The PDK used here is IHP SG13G2 with a modified .lib file: the timing, capacitance and power values were changed, while the .lef, .gds and wire RC files are unchanged. All results below are for the modified .lib, and differ from what the original PDK gives.

--- config.mk ---
export PLATFORM = ihp-sg13g2
export DESIGN_NAME = recip_sched
export DESIGN_NICKNAME = d
export VERILOG_FILES = /design/src/rtl/recip_sched.sv
export SDC_FILE = /design/constraint.sdc
export NUM_CORES = 2
export LEC_CHECK = 0
export BUFFER_PORTS_ARGS = -buffer_cell sg13g2_buf_2
export CORE_ASPECT_RATIO = 2
export CORE_MARGIN = 22
export CORE_UTILIZATION = 65
export DETAILED_ROUTE_END_ITERATION = 6
export LIB_FILES = /design/modified/sg13g2_stdcell_typ_1p20V_25C.lib
export PLACE_DENSITY = 0.81
export SLEW_MARGIN = 5
export SYNTH_ARGS = -nofsm -noshare
export SYNTH_HDL_FRONTEND = slang
export SYNTH_SLANG_ARGS = --single-unit
--- constraint.sdc ---
create_clock -name clk -period 9.85 [get_ports clk]
set_input_delay 2.955 -clock clk [delete_from_list [all_inputs] [get_ports clk]]
set_output_delay 2.955 -clock clk [all_outputs]
set_load 0.03 [all_outputs]
--- src/rtl/recip_sched.sv ---
// Shared reciprocal sequencer: round-robin arbitration between two requesters, then
// normalize / seed / Newton-Raphson / denormalize on one shared signed multiplier.
module recip_sched #(
    parameter int unsigned QM    = 10,
    parameter int unsigned QN    = 8,
    parameter int unsigned ITERS = 3
) (
    input  logic             clk,
    input  logic             reset,
    input  logic [QM+QN-1:0] i_data_a,
    input  logic             i_valid_a,
    output logic             o_ready_a,
    input  logic [QM+QN-1:0] i_data_b,
    input  logic             i_valid_b,
    output logic             o_ready_b,
    output logic [QM+QN-1:0] o_result,
    output logic             o_sat,
    output logic             o_done_a,
    output logic             o_done_b,
    output logic             o_busy
);

    localparam int unsigned W      = QM + QN;
    localparam int unsigned NW     = $clog2(W + 1);
    localparam int unsigned F      = W + 2;       // fractional bits of y, t and m
    localparam int unsigned YW     = F + 2;       // y is unsigned in [0, 4)
    localparam int unsigned MW     = YW + 1;      // signed multiplier operand width
    localparam int unsigned PW     = 2 * MW;
    localparam int unsigned AW     = YW + W;
    localparam int unsigned SHW    = $clog2(AW + 1) + 1;
    // Right shift (minus one, for rounding) that turns y into the result at n = 0.
    localparam int unsigned SH_TOP = 2 * QM + 2 + W - 1;

    localparam logic [YW-1:0] SEED_C1   = YW'((48 << F) / 17);
    localparam logic [YW-1:0] SEED_C2   = YW'((32 << F) / 17);
    localparam logic [YW-1:0] Y_TWO     = YW'(2 << F);
    localparam logic [W-1:0]  MAX_POS   = {1'b0, {(W-1){1'b1}}};
    localparam logic [W-1:0]  ONE_W     = W'(1);
    localparam logic [2:0]    ITER_LAST = 3'(ITERS - 1);

    typedef enum logic [2:0] {
        StIdle,
        StNorm,
        StSeed,
        StIterM,
        StIterC,
        StDenorm
    } state_e;

    state_e          state_q, state_d;
    logic            rr_q, rr_d;
    logic [W-1:0]    op_q;
    logic            neg_q;
    logic            owner_q;
    logic [NW-1:0]   n_q;
    logic [W-1:0]    m_q;
    logic            zero_q;
    logic [YW-1:0]   y_q;
    logic [YW-1:0]   t_q;
    logic [2:0]      iter_q;

    logic [W-1:0]    mag;
    logic [NW-1:0]   lzc_cnt;
    logic [W-1:0]    m_norm;
    logic [YW-1:0]   m_ext;
    logic [YW-1:0]   mul_a, mul_b;
    logic signed [PW-1:0] mul_sa, mul_sb, prod;
    logic [YW-1:0]   prod_f;
    logic [YW-1:0]   y_seed;
    logic [AW-1:0]   acc, acc_sh, rnd;
    logic [SHW-1:0]  sh1;
    logic [W-1:0]    res_d;
    logic            sat_d;
    logic            unused_prod;

    lzc_b #(
        .SZ(W)
    ) u_lzc (
        .lzc_in (mag),
        .lzc_cnt(lzc_cnt)
    );

    // FSM: state register
    always_ff @(posedge clk) begin
        if (reset) begin
            state_q <= StIdle;
            rr_q    <= 1'b0;
        end else begin
            state_q <= state_d;
            rr_q    <= rr_d;
        end
    end

    // FSM: next state and round-robin pointer
    always_comb begin
        state_d = state_q;
        rr_d    = rr_q;
        unique case (state_q)
            StIdle:   if (o_ready_a || o_ready_b) state_d = StNorm;
            StNorm:   state_d = StSeed;
            StSeed:   state_d = StIterM;
            StIterM:  state_d = StIterC;
            StIterC:  state_d = (iter_q == ITER_LAST) ? StDenorm : StIterM;
            StDenorm: state_d = StIdle;
            default:  state_d = StIdle;
        endcase
        if (o_ready_a) begin
            rr_d = 1'b1;
        end else if (o_ready_b) begin
            rr_d = 1'b0;
        end
    end

    // FSM: outputs; a grant is withheld while reset is asserted so no handshake is lost
    always_comb begin
        o_ready_a = 1'b0;
        o_ready_b = 1'b0;
        o_busy    = (state_q != StIdle);
        if (state_q == StIdle && !reset) begin
            if (i_valid_a && (!i_valid_b || !rr_q)) begin
                o_ready_a = 1'b1;
            end else if (i_valid_b) begin
                o_ready_b = 1'b1;
            end
        end
    end

    always_comb begin
        mag    = op_q[W-1] ? (~op_q + ONE_W) : op_q;
        m_norm = mag << lzc_cnt;
        m_ext  = {2'b00, m_q, 2'b00};

        mul_a = '0;
        mul_b = '0;
        unique case (state_q)
            StSeed: begin
                mul_a = SEED_C2;
                mul_b = m_ext;
            end
            StIterM: begin
                mul_a = m_ext;
                mul_b = y_q;
            end
            StIterC: begin
                mul_a = y_q;
                mul_b = Y_TWO - t_q;
            end
            default: begin
                mul_a = '0;
                mul_b = '0;
            end
        endcase
        mul_sa      = $signed({{(PW-YW){1'b0}}, mul_a});
        mul_sb      = $signed({{(PW-YW){1'b0}}, mul_b});
        prod        = mul_sa * mul_sb;
        prod_f      = prod[F+YW-1:F];
        unused_prod = ^{prod[PW-1:F+YW], prod[F-1:0]};
        y_seed      = SEED_C1 - prod_f;
    end

    // Denormalize: r = y * 2^(n + 2*QN - W), rounded half-up on the magnitude
    always_comb begin
        acc    = {y_q, {W{1'b0}}};
        sh1    = SHW'(SH_TOP) - SHW'(n_q);
        acc_sh = acc >> sh1;
        rnd    = (acc_sh + AW'(1)) >> 1;
        sat_d  = 1'b0;
        if (zero_q) begin
            res_d = MAX_POS;
            sat_d = 1'b1;
        end else if (rnd > {{(AW-W){1'b0}}, MAX_POS}) begin
            res_d = neg_q ? (~MAX_POS + ONE_W) : MAX_POS;
            sat_d = 1'b1;
        end else begin
            res_d = neg_q ? (~rnd[W-1:0] + ONE_W) : rnd[W-1:0];
        end
    end

    always_ff @(posedge clk) begin
        if (reset) begin
            op_q     <= '0;
            neg_q    <= 1'b0;
            owner_q  <= 1'b0;
            n_q      <= '0;
            m_q      <= '0;
            zero_q   <= 1'b0;
            y_q      <= '0;
            t_q      <= '0;
            iter_q   <= '0;
            o_result <= '0;
            o_sat    <= 1'b0;
            o_done_a <= 1'b0;
            o_done_b <= 1'b0;
        end else begin
            o_done_a <= 1'b0;
            o_done_b <= 1'b0;
            if (o_ready_a) begin
                op_q    <= i_data_a;
                neg_q   <= i_data_a[W-1];
                owner_q <= 1'b0;
            end else if (o_ready_b) begin
                op_q    <= i_data_b;
                neg_q   <= i_data_b[W-1];
                owner_q <= 1'b1;
            end
            unique case (state_q)
                StNorm: begin
                    n_q    <= lzc_cnt;
                    m_q    <= m_norm;
                    zero_q <= (mag == '0);
                end
                StSeed: begin
                    y_q    <= y_seed;
                    iter_q <= '0;
                end
                StIterM: t_q <= prod_f;
                StIterC: begin
                    y_q    <= prod_f;
                    iter_q <= iter_q + 3'd1;
                end
                StDenorm: begin
                    o_result <= res_d;
                    o_sat    <= sat_d;
                    o_done_a <= !owner_q;
                    o_done_b <= owner_q;
                end
                default: ;
            endcase
        end
    end

endmodule

// Leading-zero counter; returns SZ for an all-zero input.
module lzc_b #(
    parameter int unsigned SZ = 18
) (
    input  logic [SZ-1:0]         lzc_in,
    output logic [$clog2(SZ+1)-1:0] lzc_cnt
);

    localparam int unsigned CW = $clog2(SZ + 1);

    // Scanning upward lets the highest set bit win.
    always_comb begin
        lzc_cnt = CW'(SZ);
        for (int i = 0; i < SZ; i++) begin
            if (lzc_in[i]) lzc_cnt = CW'(SZ - 1 - i);
        end
    end

endmodule

--- ihp-sg13g2_excerpts/config.mk ---
# Excerpt of ihp-sg13g2/config.mk
# The design's config.mk overrides what is set with ?=.
export DONT_USE_CELLS += \
sg13g2_lgcp_1 \
sg13g2_sighold \
sg13g2_slgcp_1 \
sg13g2_dfrbp_2
export IO_PLACER_V ?= Metal2
export IO_PLACER_H ?= Metal3
export MIN_ROUTING_LAYER    ?= Metal2
export MAX_ROUTING_LAYER    ?= Metal5
--- ihp-sg13g2_excerpts/tech.lef ---
# Excerpt of ihp-sg13g2/lef/sg13g2_tech.lef
LAYER Metal1
  TYPE ROUTING ;
  DIRECTION HORIZONTAL ;
  PITCH 0.42 ;
  WIDTH 0.16 ;
END Metal1
LAYER Metal2
  TYPE ROUTING ;
  DIRECTION VERTICAL ;
  PITCH 0.48 ;
  WIDTH 0.20 ;
END Metal2
LAYER Metal3
  TYPE ROUTING ;
  DIRECTION HORIZONTAL ;
  PITCH 0.42 ;
  WIDTH 0.20 ;
END Metal3
LAYER Metal4
  TYPE ROUTING ;
  DIRECTION VERTICAL ;
  PITCH 0.48 ;
  WIDTH 0.20 ;
END Metal4
LAYER Metal5
  TYPE ROUTING ;
  DIRECTION HORIZONTAL ;
  PITCH 0.42 ;
  WIDTH 0.20 ;
END Metal5
# Excerpt of ihp-sg13g2/lef/sg13g2_stdcell.lef
SITE CoreSite
  CLASS CORE ;
  SIZE 0.48 BY 3.78 ;
END CoreSite
--- ihp-sg13g2_excerpts/setRC.tcl ---
# Excerpt of ihp-sg13g2/setRC.tcl
# Resistance in kohm and capacitance in pF, per um of wire. Final timing uses extracted values instead.
set_layer_rc -layer Metal2 -resistance 2.53519E-03 -capacitance 1.69121E-04
set_layer_rc -layer Metal3 -resistance 1.54329E-03 -capacitance 1.82832E-04
set_layer_rc -layer Metal4 -resistance 6.31424E-04 -capacitance 1.66454E-04
set_layer_rc -layer Metal5 -resistance 6.84051E-04 -capacitance 8.57431E-05
set_wire_rc -signal -resistance 2.07259E-03 -capacitance 1.73072E-04
set_wire_rc -clock -resistance 2.48603E-03 -capacitance 1.44812E-04
--- ihp-sg13g2_excerpts/modified/cells.lib ---
/* Modified .lib (not the original IHP SG13G2 values) */
/* Excerpt of the modified library that the flow read. It holds, for a selection of cell families,
   the type with the most total area after synthesis. Some cells of the worst setup path after
   synthesis are included. Some of that path's arcs have their delay table, with only the index
   points near the path's slews and loads. Where several tables fit an arc's edges, the slowest sets
   its delay; tables that set no delay on this path are left out. Further tables are examples, with
   their first few index points only. Other cells, attributes and tables are omitted. */
/* /design/modified/sg13g2_stdcell_typ_1p20V_25C.lib (modified) */
library (sg13g2_stdcell_typ_1p20V_25C) {
  delay_model : table_lookup;
  capacitive_load_unit (1,pf);
  leakage_power_unit : "1pW";
  time_unit : "1ns";
  voltage_unit : "1V";
  nom_voltage : 1.2;
  power_lut_template (POWER_7x7ds1) {
    variable_1 : input_transition_time;
    variable_2 : total_output_net_capacitance;
  }
  lu_table_template (TIMING_DELAY_7x7ds1) {
    variable_1 : input_net_transition;
    variable_2 : total_output_net_capacitance;
  }
  power_lut_template (passive_POWER_7x1ds1) {
    variable_1 : input_transition_time;
  }
  cell (sg13g2_a21oi_1) {
    area : 9.072;
    cell_leakage_power : 234.678;
    pin (Y) {
      direction : "output";
      function : "!((A1*A2)+B1)";
      max_capacitance : 0.3;
    }
    pin (A1) {
      direction : "input";
      capacitance : 0.00241114;
      rise_capacitance : 0.00238874;
      fall_capacitance : 0.00243354;
    }
    pin (A2) {
      direction : "input";
      capacitance : 0.00243959;
      rise_capacitance : 0.00247666;
      fall_capacitance : 0.00240253;
    }
    pin (B1) {
      direction : "input";
      capacitance : 0.00230263;
      rise_capacitance : 0.00235904;
      fall_capacitance : 0.00224623;
    }
  }
  cell (sg13g2_a21oi_2) {
    area : 14.5152;
    pin (Y) {
      direction : "output";
      function : "!((A1*A2)+B1)";
      max_capacitance : 0.6;
      timing () {
        related_pin : "A2";
        timing_sense : negative_unate;
        timing_type : combinational;
        cell_fall (TIMING_DELAY_7x7ds1) {
          index_1 ("0.0966, 0.174");
          index_2 ("0.001, 0.0468, 0.078");
          values ( \
            "0.0755706, 0.192843, 0.263957", \
            "0.0953003, 0.228338, 0.302394" \
          );
        }
      }
    }
    pin (A1) {
      direction : "input";
      capacitance : 0.00465043;
      rise_capacitance : 0.00460649;
      fall_capacitance : 0.00469437;
    }
    pin (A2) {
      direction : "input";
      capacitance : 0.00486422;
      rise_capacitance : 0.00493709;
      fall_capacitance : 0.00479136;
    }
    pin (B1) {
      direction : "input";
      capacitance : 0.00451209;
      rise_capacitance : 0.00462532;
      fall_capacitance : 0.00439885;
    }
  }
  cell (sg13g2_and2_1) {
    area : 9.072;
    cell_leakage_power : 180.269;
    pin (X) {
      direction : "output";
      function : "(A*B)";
      max_capacitance : 0.3;
      timing () {
        related_pin : "B";
        timing_sense : positive_unate;
        timing_type : combinational;
        cell_rise (TIMING_DELAY_7x7ds1) {
          index_1 ("0.0186, 0.0966");
          index_2 ("0.001, 0.0234");
          values ( \
            "0.128265, 0.25287", \
            "0.184225, 0.310259" \
          );
        }
      }
    }
    pin (A) {
      direction : "input";
      capacitance : 0.00231373;
      rise_capacitance : 0.00231538;
      fall_capacitance : 0.00231207;
    }
    pin (B) {
      direction : "input";
      capacitance : 0.00230787;
      rise_capacitance : 0.00235644;
      fall_capacitance : 0.00225929;
    }
  }
  cell (sg13g2_buf_1) {
    area : 7.2576;
    cell_leakage_power : 233.872;
    pin (X) {
      direction : "output";
      function : "A";
      max_capacitance : 0.3;
    }
    pin (A) {
      direction : "input";
      capacitance : 0.00160701;
      rise_capacitance : 0.00162784;
      fall_capacitance : 0.00158618;
    }
  }
  cell (sg13g2_buf_8) {
    area : 23.5872;
    pin (X) {
      direction : "output";
      function : "A";
      max_capacitance : 2.4;
      timing () {
        related_pin : "A";
        timing_sense : positive_unate;
        timing_type : combinational;
        cell_fall (TIMING_DELAY_7x7ds1) {
          index_1 ("0.0186, 0.0966");
          index_2 ("0.001, 0.1872");
          values ( \
            "0.0996045, 0.203163", \
            "0.158313, 0.263783" \
          );
        }
      }
    }
    pin (A) {
      direction : "input";
      capacitance : 0.0060817;
      rise_capacitance : 0.00618328;
      fall_capacitance : 0.00598013;
    }
  }
  cell (sg13g2_dfrbpq_1) {
    area : 48.9888;
    cell_leakage_power : 786.195;
    pin (Q) {
      direction : "output";
      function : "IQ";
      max_capacitance : 0.3;
      timing () {
        related_pin : "CLK";
        timing_sense : non_unate;
        timing_type : rising_edge;
        cell_fall (TIMING_DELAY_7x7ds1) {
          index_1 ("0.0186, 0.0966");
          index_2 ("0.001, 0.0234, 0.039");
          values ( \
            "0.178971, 0.242577, 0.282728", \
            "0.222597, 0.286349, 0.326659" \
          );
        }
      }
    }
    pin (CLK) {
      direction : "input";
      capacitance : 0.00299125;
      rise_capacitance : 0.0032069;
      fall_capacitance : 0.00273967;
      internal_power () {
        rise_power (passive_POWER_7x1ds1) {
          index_1 ("0.0186, 0.0966, 0.174");
          values ( \
            "0.00983165, 0.00948784, 0.00951134" \
          );
        }
      }
    }
    pin (D) {
      direction : "input";
      capacitance : 0.00153319;
      rise_capacitance : 0.00152229;
      fall_capacitance : 0.0015441;
    }
    pin (RESET_B) {
      direction : "input";
      capacitance : 0.00549359;
      rise_capacitance : 0.00550432;
      fall_capacitance : 0.00548465;
    }
    ff (IQ,IQN) {
      clear : "RESET_B'";
      clocked_on : "CLK";
      next_state : "D";
    }
  }
  cell (sg13g2_inv_1) {
    area : 5.4432;
    cell_leakage_power : 136.717;
    pin (Y) {
      direction : "output";
      function : "!(A)";
      max_capacitance : 0.3;
      timing () {
        related_pin : "A";
        timing_sense : negative_unate;
        timing_type : combinational;
        cell_rise (TIMING_DELAY_7x7ds1) {
          index_1 ("0.0186, 0.0966");
          index_2 ("0.001, 0.0234");
          values ( \
            "0.0374278, 0.154512", \
            "0.0724968, 0.23183" \
          );
        }
      }
    }
    pin (A) {
      direction : "input";
      capacitance : 0.0025807;
      rise_capacitance : 0.00262728;
      fall_capacitance : 0.00253414;
    }
  }
  cell (sg13g2_mux2_1) {
    area : 18.144;
    cell_leakage_power : 379.362;
    pin (X) {
      direction : "output";
      function : "(!S*A0)+(S*A1)";
      max_capacitance : 0.3;
      timing () {
        related_pin : "A0";
        timing_sense : positive_unate;
        timing_type : combinational;
        cell_rise (TIMING_DELAY_7x7ds1) {
          index_1 ("0.0186, 0.0966");
          index_2 ("0.001, 0.0234, 0.039");
          values ( \
            "0.149304, 0.282764, 0.366653", \
            "0.216419, 0.350508, 0.434579" \
          );
        }
      }
    }
    pin (A0) {
      direction : "input";
      capacitance : 0.00216883;
      rise_capacitance : 0.00220195;
      fall_capacitance : 0.0021357;
    }
    pin (A1) {
      direction : "input";
      capacitance : 0.00225;
      rise_capacitance : 0.00228298;
      fall_capacitance : 0.00221701;
    }
    pin (S) {
      direction : "input";
      capacitance : 0.00393924;
      rise_capacitance : 0.00397534;
      fall_capacitance : 0.00390314;
    }
  }
  cell (sg13g2_nand2_1) {
    area : 7.2576;
    cell_leakage_power : 138.118;
    pin (Y) {
      direction : "output";
      function : "!(A*B)";
      max_capacitance : 0.3;
      timing () {
        related_pin : "A";
        timing_sense : negative_unate;
        timing_type : combinational;
        cell_rise (TIMING_DELAY_7x7ds1) {
          index_1 ("0.0186, 0.0966");
          index_2 ("0.001, 0.0234");
          values ( \
            "0.0233995, 0.0894661", \
            "0.0450168, 0.133398" \
          );
        }
      }
    }
    pin (A) {
      direction : "input";
      capacitance : 0.00253962;
      rise_capacitance : 0.00257632;
      fall_capacitance : 0.00250291;
    }
    pin (B) {
      direction : "input";
      capacitance : 0.00262075;
      rise_capacitance : 0.00272451;
      fall_capacitance : 0.00251698;
    }
  }
  cell (sg13g2_nor2_1) {
    area : 7.2576;
    cell_leakage_power : 208.138;
    pin (Y) {
      direction : "output";
      function : "!(A+B)";
      max_capacitance : 0.3;
    }
    pin (A) {
      direction : "input";
      capacitance : 0.00249336;
      rise_capacitance : 0.00246999;
      fall_capacitance : 0.00251673;
    }
    pin (B) {
      direction : "input";
      capacitance : 0.00239363;
      rise_capacitance : 0.00245407;
      fall_capacitance : 0.00233318;
    }
  }
  cell (sg13g2_nor4_2) {
    area : 21.7728;
    pin (Y) {
      direction : "output";
      function : "!(A+B+C+D)";
      max_capacitance : 0.6;
      timing () {
        related_pin : "A";
        timing_sense : negative_unate;
        timing_type : combinational;
        cell_rise (TIMING_DELAY_7x7ds1) {
          index_1 ("0.0186, 0.0966");
          index_2 ("0.001, 0.0468");
          values ( \
            "0.162358, 0.563726", \
            "0.199524, 0.601695" \
          );
        }
      }
    }
    pin (A) {
      direction : "input";
      capacitance : 0.00472228;
      rise_capacitance : 0.00466773;
      fall_capacitance : 0.00477683;
    }
    pin (B) {
      direction : "input";
      capacitance : 0.00468807;
      rise_capacitance : 0.00467384;
      fall_capacitance : 0.00470229;
    }
    pin (C) {
      direction : "input";
      capacitance : 0.00465109;
      rise_capacitance : 0.00467412;
      fall_capacitance : 0.00462806;
    }
    pin (D) {
      direction : "input";
      capacitance : 0.00453786;
      rise_capacitance : 0.00468932;
      fall_capacitance : 0.00438639;
    }
  }
  cell (sg13g2_o21ai_1) {
    area : 9.072;
    cell_leakage_power : 143.103;
    pin (Y) {
      direction : "output";
      function : "!((A1+A2)*B1)";
      max_capacitance : 0.3;
      timing () {
        related_pin : "B1";
        timing_sense : negative_unate;
        timing_type : combinational;
        when : "(!A1 * A2)";
        cell_rise (TIMING_DELAY_7x7ds1) {
          index_1 ("0.0186, 0.0966, 0.174");
          index_2 ("0.001, 0.0234");
          values ( \
            "0.027784, 0.110095", \
            "0.0529915, 0.156091", \
            "0.066263, 0.194457" \
          );
        }
      }
      internal_power () {
        related_pin : "B1";
        rise_power (POWER_7x7ds1) {
          index_1 ("0.0186, 0.0966");
          index_2 ("0.001, 0.0234, 0.039");
          values ( \
            "0.00139817, 0.00182217, 0.00181587", \
            "0.00127155, 0.00162731, 0.00165948" \
          );
        }
      }
    }
    pin (A1) {
      direction : "input";
      capacitance : 0.00357384;
      rise_capacitance : 0.00367203;
      fall_capacitance : 0.00347566;
    }
    pin (A2) {
      direction : "input";
      capacitance : 0.00354104;
      rise_capacitance : 0.00373919;
      fall_capacitance : 0.00334288;
    }
    pin (B1) {
      direction : "input";
      capacitance : 0.00340221;
      rise_capacitance : 0.0034976;
      fall_capacitance : 0.00330682;
    }
  }
  cell (sg13g2_or2_1) {
    area : 9.072;
    cell_leakage_power : 184.981;
    pin (X) {
      direction : "output";
      function : "(A+B)";
      max_capacitance : 0.3;
    }
    pin (A) {
      direction : "input";
      capacitance : 0.0017775;
      rise_capacitance : 0.0017707;
      fall_capacitance : 0.0017843;
    }
    pin (B) {
      direction : "input";
      capacitance : 0.00165393;
      rise_capacitance : 0.00169125;
      fall_capacitance : 0.00161659;
    }
  }
  cell (sg13g2_or3_1) {
    area : 12.7008;
    pin (X) {
      direction : "output";
      function : "(A+B+C)";
      max_capacitance : 0.3;
      timing () {
        related_pin : "A";
        timing_sense : positive_unate;
        timing_type : combinational;
        cell_fall (TIMING_DELAY_7x7ds1) {
          index_1 ("0.0186, 0.0966");
          index_2 ("0.001, 0.0234, 0.039");
          values ( \
            "0.176843, 0.276519, 0.32689", \
            "0.212764, 0.312646, 0.363492" \
          );
        }
      }
    }
    pin (A) {
      direction : "input";
      capacitance : 0.00186785;
      rise_capacitance : 0.00187546;
      fall_capacitance : 0.00186024;
    }
    pin (B) {
      direction : "input";
      capacitance : 0.00181989;
      rise_capacitance : 0.00184635;
      fall_capacitance : 0.00179343;
    }
    pin (C) {
      direction : "input";
      capacitance : 0.00173022;
      rise_capacitance : 0.00179956;
      fall_capacitance : 0.00166088;
    }
  }
  cell (sg13g2_tiehi) {
    area : 7.2576;
    cell_leakage_power : 117.874;
    pin (L_HI) {
      direction : "output";
      function : "1";
    }
  }
  cell (sg13g2_xnor2_1) {
    area : 14.5152;
    cell_leakage_power : 346.685;
    pin (Y) {
      direction : "output";
      function : "!(A^B)";
      max_capacitance : 0.3;
      timing () {
        related_pin : "B";
        timing_sense : non_unate;
        timing_type : combinational;
        cell_fall (TIMING_DELAY_7x7ds1) {
          index_1 ("0.0966, 0.174");
          index_2 ("0.001, 0.0234");
          values ( \
            "0.0844132, 0.216959", \
            "0.104154, 0.255852" \
          );
        }
      }
      internal_power () {
        related_pin : "B";
        rise_power (POWER_7x7ds1) {
          index_1 ("0.0186, 0.0966");
          index_2 ("0.001, 0.0234, 0.039");
          values ( \
            "0.00771602, 0.00768395, 0.0075089", \
            "0.00738895, 0.00754187, 0.00750471" \
          );
        }
      }
    }
    pin (A) {
      direction : "input";
      capacitance : 0.00562179;
      rise_capacitance : 0.00565498;
      fall_capacitance : 0.0055886;
    }
    pin (B) {
      direction : "input";
      capacitance : 0.00508831;
      rise_capacitance : 0.00510961;
      fall_capacitance : 0.00506701;
    }
  }
}
Results with the modified .lib:
[The excerpt's cells in the synthesized netlist]
Cells by type
  xnor2_1: count 601, area 8723.6 sq um
  dfrbpq_1: count 114, area 5584.7 sq um
  o21ai_1: count 577, area 5234.5 sq um
  nand2_1: count 684, area 4964.2 sq um
  nor2_1: count 618, area 4485.2 sq um
  a21oi_1: count 474, area 4300.1 sq um
  buf_1: count 460, area 3338.5 sq um
  mux2_1: count 140, area 2540.2 sq um
  buf_8: count 78, area 1839.8 sq um
  and2_1: count 151, area 1369.9 sq um
  or2_1: count 99, area 898.1 sq um
  or3_1: count 60, area 762.0 sq um
  inv_1: count 121, area 658.6 sq um
  nor4_2: count 13, area 283.0 sq um
  a21oi_2: count 11, area 159.7 sq um
  tiehi: count 1, area 7.3 sq um
  types not in the excerpt (24): count 1893, area 21826.4 sq um
  total: count 6095, area 66975.9 sq um

[Slew, load and delay along the worst setup path after synthesis]
No wires, ideal clock.
Launch
  path kind: flip-flop to flip-flop
  clock arrival at the launching flip-flop: 0.0000 ns
Arc by arc
  dfrbpq_1: timing arc CLK->Q, transitions rise->fall, input transition 0.0000 ns, load capacitance 0.0060 pF, arc delay 0.1827 ns
  buf_8: timing arc A->X, transitions fall->fall, input transition 0.0334 ns, load capacitance 0.0142 pF, arc delay 0.1181 ns
  nor4_2: timing arc A->Y, transitions fall->rise, input transition 0.0340 ns, load capacitance 0.0062 pF, arc delay 0.2151 ns
  buf_8: timing arc A->X, transitions rise->rise, input transition 0.1687 ns, load capacitance 0.0233 pF, arc delay 0.1986 ns
  buf_16: timing arc A->X, transitions rise->rise, input transition 0.0508 ns, load capacitance 0.0298 pF, arc delay 0.1221 ns
  and2_1: timing arc B->X, transitions rise->rise, input transition 0.0362 ns, load capacitance 0.0062 pF, arc delay 0.1698 ns
  buf_8: timing arc A->X, transitions rise->rise, input transition 0.0737 ns, load capacitance 0.0270 pF, arc delay 0.1468 ns
  mux2_1: timing arc S->X, transitions rise->fall, input transition 0.0464 ns, load capacitance 0.0060 pF, arc delay 0.3172 ns
  buf_8: timing arc A->X, transitions fall->fall, input transition 0.0845 ns, load capacitance 0.0348 pF, arc delay 0.1683 ns
  o21ai_1: timing arc A1->Y, transitions fall->rise, input transition 0.0483 ns, load capacitance 0.0108 pF, arc delay 0.1560 ns
  xnor2_1: timing arc A->Y, transitions rise->rise, input transition 0.1543 ns, load capacitance 0.0102 pF, arc delay 0.1928 ns
  xnor2_1: timing arc B->Y, transitions rise->fall, input transition 0.1550 ns, load capacitance 0.0130 pF, arc delay 0.1778 ns
  (+23 left out)
  buf_4: timing arc A->X, transitions fall->fall, input transition 0.0292 ns, load capacitance 0.0088 pF, arc delay 0.1153 ns
  a21oi_2: timing arc A1->Y, transitions fall->rise, input transition 0.0355 ns, load capacitance 0.0022 pF, arc delay 0.0568 ns
  mux2_1: timing arc A0->X, transitions rise->rise, input transition 0.0439 ns, load capacitance 0.0062 pF, arc delay 0.2020 ns
  buf_8: timing arc A->X, transitions rise->rise, input transition 0.0872 ns, load capacitance 0.0151 pF, arc delay 0.1496 ns
  nor2_2: timing arc B->Y, transitions rise->fall, input transition 0.0385 ns, load capacitance 0.0058 pF, arc delay 0.0463 ns
  o21ai_1: timing arc B1->Y, transitions fall->rise, input transition 0.0794 ns, load capacitance 0.0101 pF, arc delay 0.0876 ns
  a21oi_2: timing arc A2->Y, transitions rise->fall, input transition 0.1469 ns, load capacitance 0.0060 pF, arc delay 0.1023 ns
  buf_8: timing arc A->X, transitions fall->fall, input transition 0.0760 ns, load capacitance 0.0170 pF, arc delay 0.1518 ns
  or3_1: timing arc A->X, transitions fall->fall, input transition 0.0378 ns, load capacitance 0.0046 pF, arc delay 0.2020 ns
  and3_1: timing arc C->X, transitions fall->fall, input transition 0.0546 ns, load capacitance 0.0035 pF, arc delay 0.1691 ns
  o21ai_1: timing arc A1->Y, transitions fall->rise, input transition 0.0477 ns, load capacitance 0.0049 pF, arc delay 0.1116 ns
  a21oi_2: timing arc A2->Y, transitions rise->fall, input transition 0.0980 ns, load capacitance 0.0015 pF, arc delay 0.0773 ns
At the end point
  data arrival time: 7.1178 ns
  data required time: 9.6983 ns
  slack: 2.5805 ns

Results with the modified .lib:
==> summary.txt <==
Power and ir drop
  – P per Cell Area: 41.1 mW/mm²
  – P_int: 0.00157 W
  – Worst VDD drop: between 1.5 and 2 mV
  – Switching share of power: between 40 and 50%
  – Pleak: 5070 nW
  – Switching pwr: 0.00109 W
  – Reg power frac: about a quarter
  – Clock share of power: 31.5%
  – Comb power frac: 42.9%

Finish
  – Final core utilization: 63.4%
  – Layout cell share with drive strength beyond 1: 3.55%
  – Commonest non-fill, non-tap cell in the layout: nand2_1
  – Highest-count cells in the layout ignoring fill and taps: 684 x nand2_1, 616 x nor2_1, 601 x xnor2_1
  – Area growth, synth to finish: -3.47%
  – Diode count: 0
  – Final nets: 5936

Setup path
  – Delay-heaviest family, CP: simple AND/OR/NAND/NOR gates
  – Worst path bufs/invs: 7
  – Path type of the worst setup path: reg2reg
  – Worst path most repeated cell: buf_1
  – FF-to-FF path depth: 38
  – R2r endpoint: y_q[21]
  – Critical path arrival: 9750 ps
  – Slowest Stage Delay on Critical Path: 430 ps
  – Worst EP required: around 10000 ps
  – R2R Setup Slk: 370 ps
  – Crit end category: flip-flop
  – Worst setup path start: state_q[1]
  – Crit-path max FO: 8
  – FF-to-FF Start: state_q[1]
  – CP Launch Type: flip-flop
  – Slowest CP cell: nand2_1

Min path
  – Worst Hold Class: reg2reg
  – Worst Hold End: o_result[17]
  – Hold depth: 2
  – Hold wc startpoint: o_result[17]

Synthesis
  – Top-area cell type share of the netlist area: 13.0%
  – Syn Inst Count: slightly above 6000
  – Register area share after synthesis: 8.34%
  – Primary FF master, synth: dfrbpq_1
  – Post-synthesis sequential element count: 114
  – Area contributors post-synth: xnor2_1 13%, dfrbpq_1 8.3%, o21ai_1 7.8%
  – Mean Syn Cell Area: 11.0 µm²
  – Post-Syn Area: 0.0670 mm²
  – Dominant cell type by area after synthesis: xnor2_1
  – Number of distinct library cells after synthesis: 40
  – Ys Warns: 1

Die
  – Die Ht: 498 µm
  – Die Footprint: 0.135 mm²
  – Initial Util: 65.7%
  – FP Rows: 119
  – CORE AREA: 0.102 mm²
  – # Taps: 0
  – Die W: about 270 µm
  – IO Pins: 64

CTS
  – TritonCTS clock tree: built
  – Clock buffer depth: 3
  – Worst-path clk slew: around 30 ps
  – Clock sinks: around 110
  – H-tree levels: 5
  – Clock Latency Late Sink: approximately 460 ps
  – Root buffer cell: buf_16
  – CTS buffer count: 41
  – Post-cts hold buffer count: 0

Timing
  – Pins over their fanout limit: 0
  – Skew final: 36.6 ps
  – Tcrit/Tclk final: 96.2%
  – Final setup vio count: 0
  – Worst relative slew slack: 57.5%
  – Max-slew violations: 0
  – Final Hold Viols: 0
  – Setup TNS: 0 ps
  – Hold_ws: between 300 and 400 ps
  – Slew of the pin with the lowest slew margin: about 1100 ps
  – Fin crit period: 9480 ps
  – Fmax: 106 MHz
  – RSZ-0062 raised after global routing: no

Route
  – Wire per inst: 33.1 µm
  – Routed WL: about 200 mm
  – DR vias/cell: 7.63
  – Drt first pass iters: 7
  – Vias: about 45000
  – Residual DRC: 2
  – Post-route ant nets: 0
  – 1st-iter DRT viols: 5864

Place
  – DP HPWL: 165 mm
  – GPL Wtd Cong: approximately 0.75
  – IO buf count: 63

Global routing
  – Initial antenna violation count: 0
  – Total gr overflow: 0
  – First-pass GRT wire length: 282 mm
  – Total track usage: 18.3%
  – Largest net degree at the start of global routing: 9
  – Vias in the first global route: 37646

Outcome
  – Status: finished with violations
  – Violated checks: design-rule violations

Flow run
  – Max Cap Violations: 0
-- final cells by class --
cell class              count  area [µm²]
clock buffers              55        2060
tie cells                 114         827
multi-input cells        5001       51700
flip-flops and latches    114        5580
inverters                 123         680
repair buffers            501        3790
fillers                  5800       37300
-- cells in the mapped netlist, types with 3 or more instances --
master      n
nor2b_2     3
buf_1     460
buf_2     180
nor2_2     17
nor2b_1    69
nand3_1   205
o21ai_1   577
inv_1     121
nor3_2      6
nor4_1     51
or2_1      99
buf_4     131
nand2_1   684
and3_1     44
a221oi_1  116
nand4_1   114
nand2_2     5
a21o_1    177
or3_1      60
xor2_1    200
and4_1     28
buf_16      7
mux2_1    140
or4_1      21
a21oi_2    11
a22oi_1   215
nor2_1    618
nor4_2     13
a21oi_1   474
nand2b_1  126
and2_1    151
nor3_1    144
dfrbpq_1  114
buf_8      78
nand3b_1   25
and3_2      6
xnor2_1   601
-- per-layer routing --
| metal | GRT usage [%] | wire (µm) |
|---|---|---|
| Metal4 | 13.1 | 57500 |
| Metal2 | 46.3 | 80600 |
| Metal3 | 18.1 | 56500 |
| Metal5 | 0 | 1110 |
-- worst reg2reg max path: cells and delay by family (launching register included) --
kind	cells	stage delay [ps]
simple gates	14	3360
xor+xnor	7	1750
flops	1	280
compound gates	9	1340
buf+inv	7	2190
mux	1	370
-- metrics by stage --
stage / total power (W) / worst slack (ps) / cell area [µm²] / instances
floorplan: 0.00148 / 2580 / 67800 / 6208
global placement: 0.00172 / 648 / 62300 / 5820
detailed placement: 0.00174 / 450 / 62300 / 5820
CTS: 0.00259 / 283 / 64400 / 5875
global route: 0.00275 / 26.6 / 64700 / 5908
finish: 0.00266 / 373 / 64700 / 5908
-- cell families after synthesis --
logic type             Yosys count  share of synthesized area (%)
AO/OA/AOI/OAI                 1571                           23.8
XOR/XNOR                       801                           17.4
buffers and inverters          979                           14.5
flip-flops                     114                           8.34
multiplexers                   140                           3.79
other                            1                         0.0108
AND/OR/NAND/NOR               2489                           32.2
-- power by group through the flow --
stage                     registers (W)  logic [W]  clock network [W]
final                          0.000680    0.00114           0.000839
after global routing           0.000683    0.00121           0.000857
after CTS                      0.000676    0.00108           0.000832
after detailed placement       0.000682    0.00105                  0
after global placement         0.000681    0.00104                  0
after floorplan                0.000634   0.000845                  0
-- worst max path at each step --
stage | endpoint | slack, ps | cells after the start
floorplan | y_q[21] | 2580 | 46
global placement | y_q[21] | 650 | 35
detailed placement | y_q[21] | 450 | 35
CTS | y_q[21] | 280 | 35
global route | y_q[21] | 30 | 36
finish | y_q[21] | 370 | 38
-- timing repair --
item                                    in CTS  in global routing
resized for setup                            0                 16
setup buffers                                0                 33
endpoints found under the setup margin       0                  8
hold endpoints to repair                     0                  0
-- flip-flops by register name, indices dropped and copies added (netlist names) --
signal,count
iter_q,3
n_q,5
op_q,18
t_q,22
rr_q,1
state_q,3
m_q,17
y_q,22
o_done_b,1
zero_q,1
o_done_a,1
o_result,18
owner_q,1
o_sat,1
(Power assumes the default switching activity.)
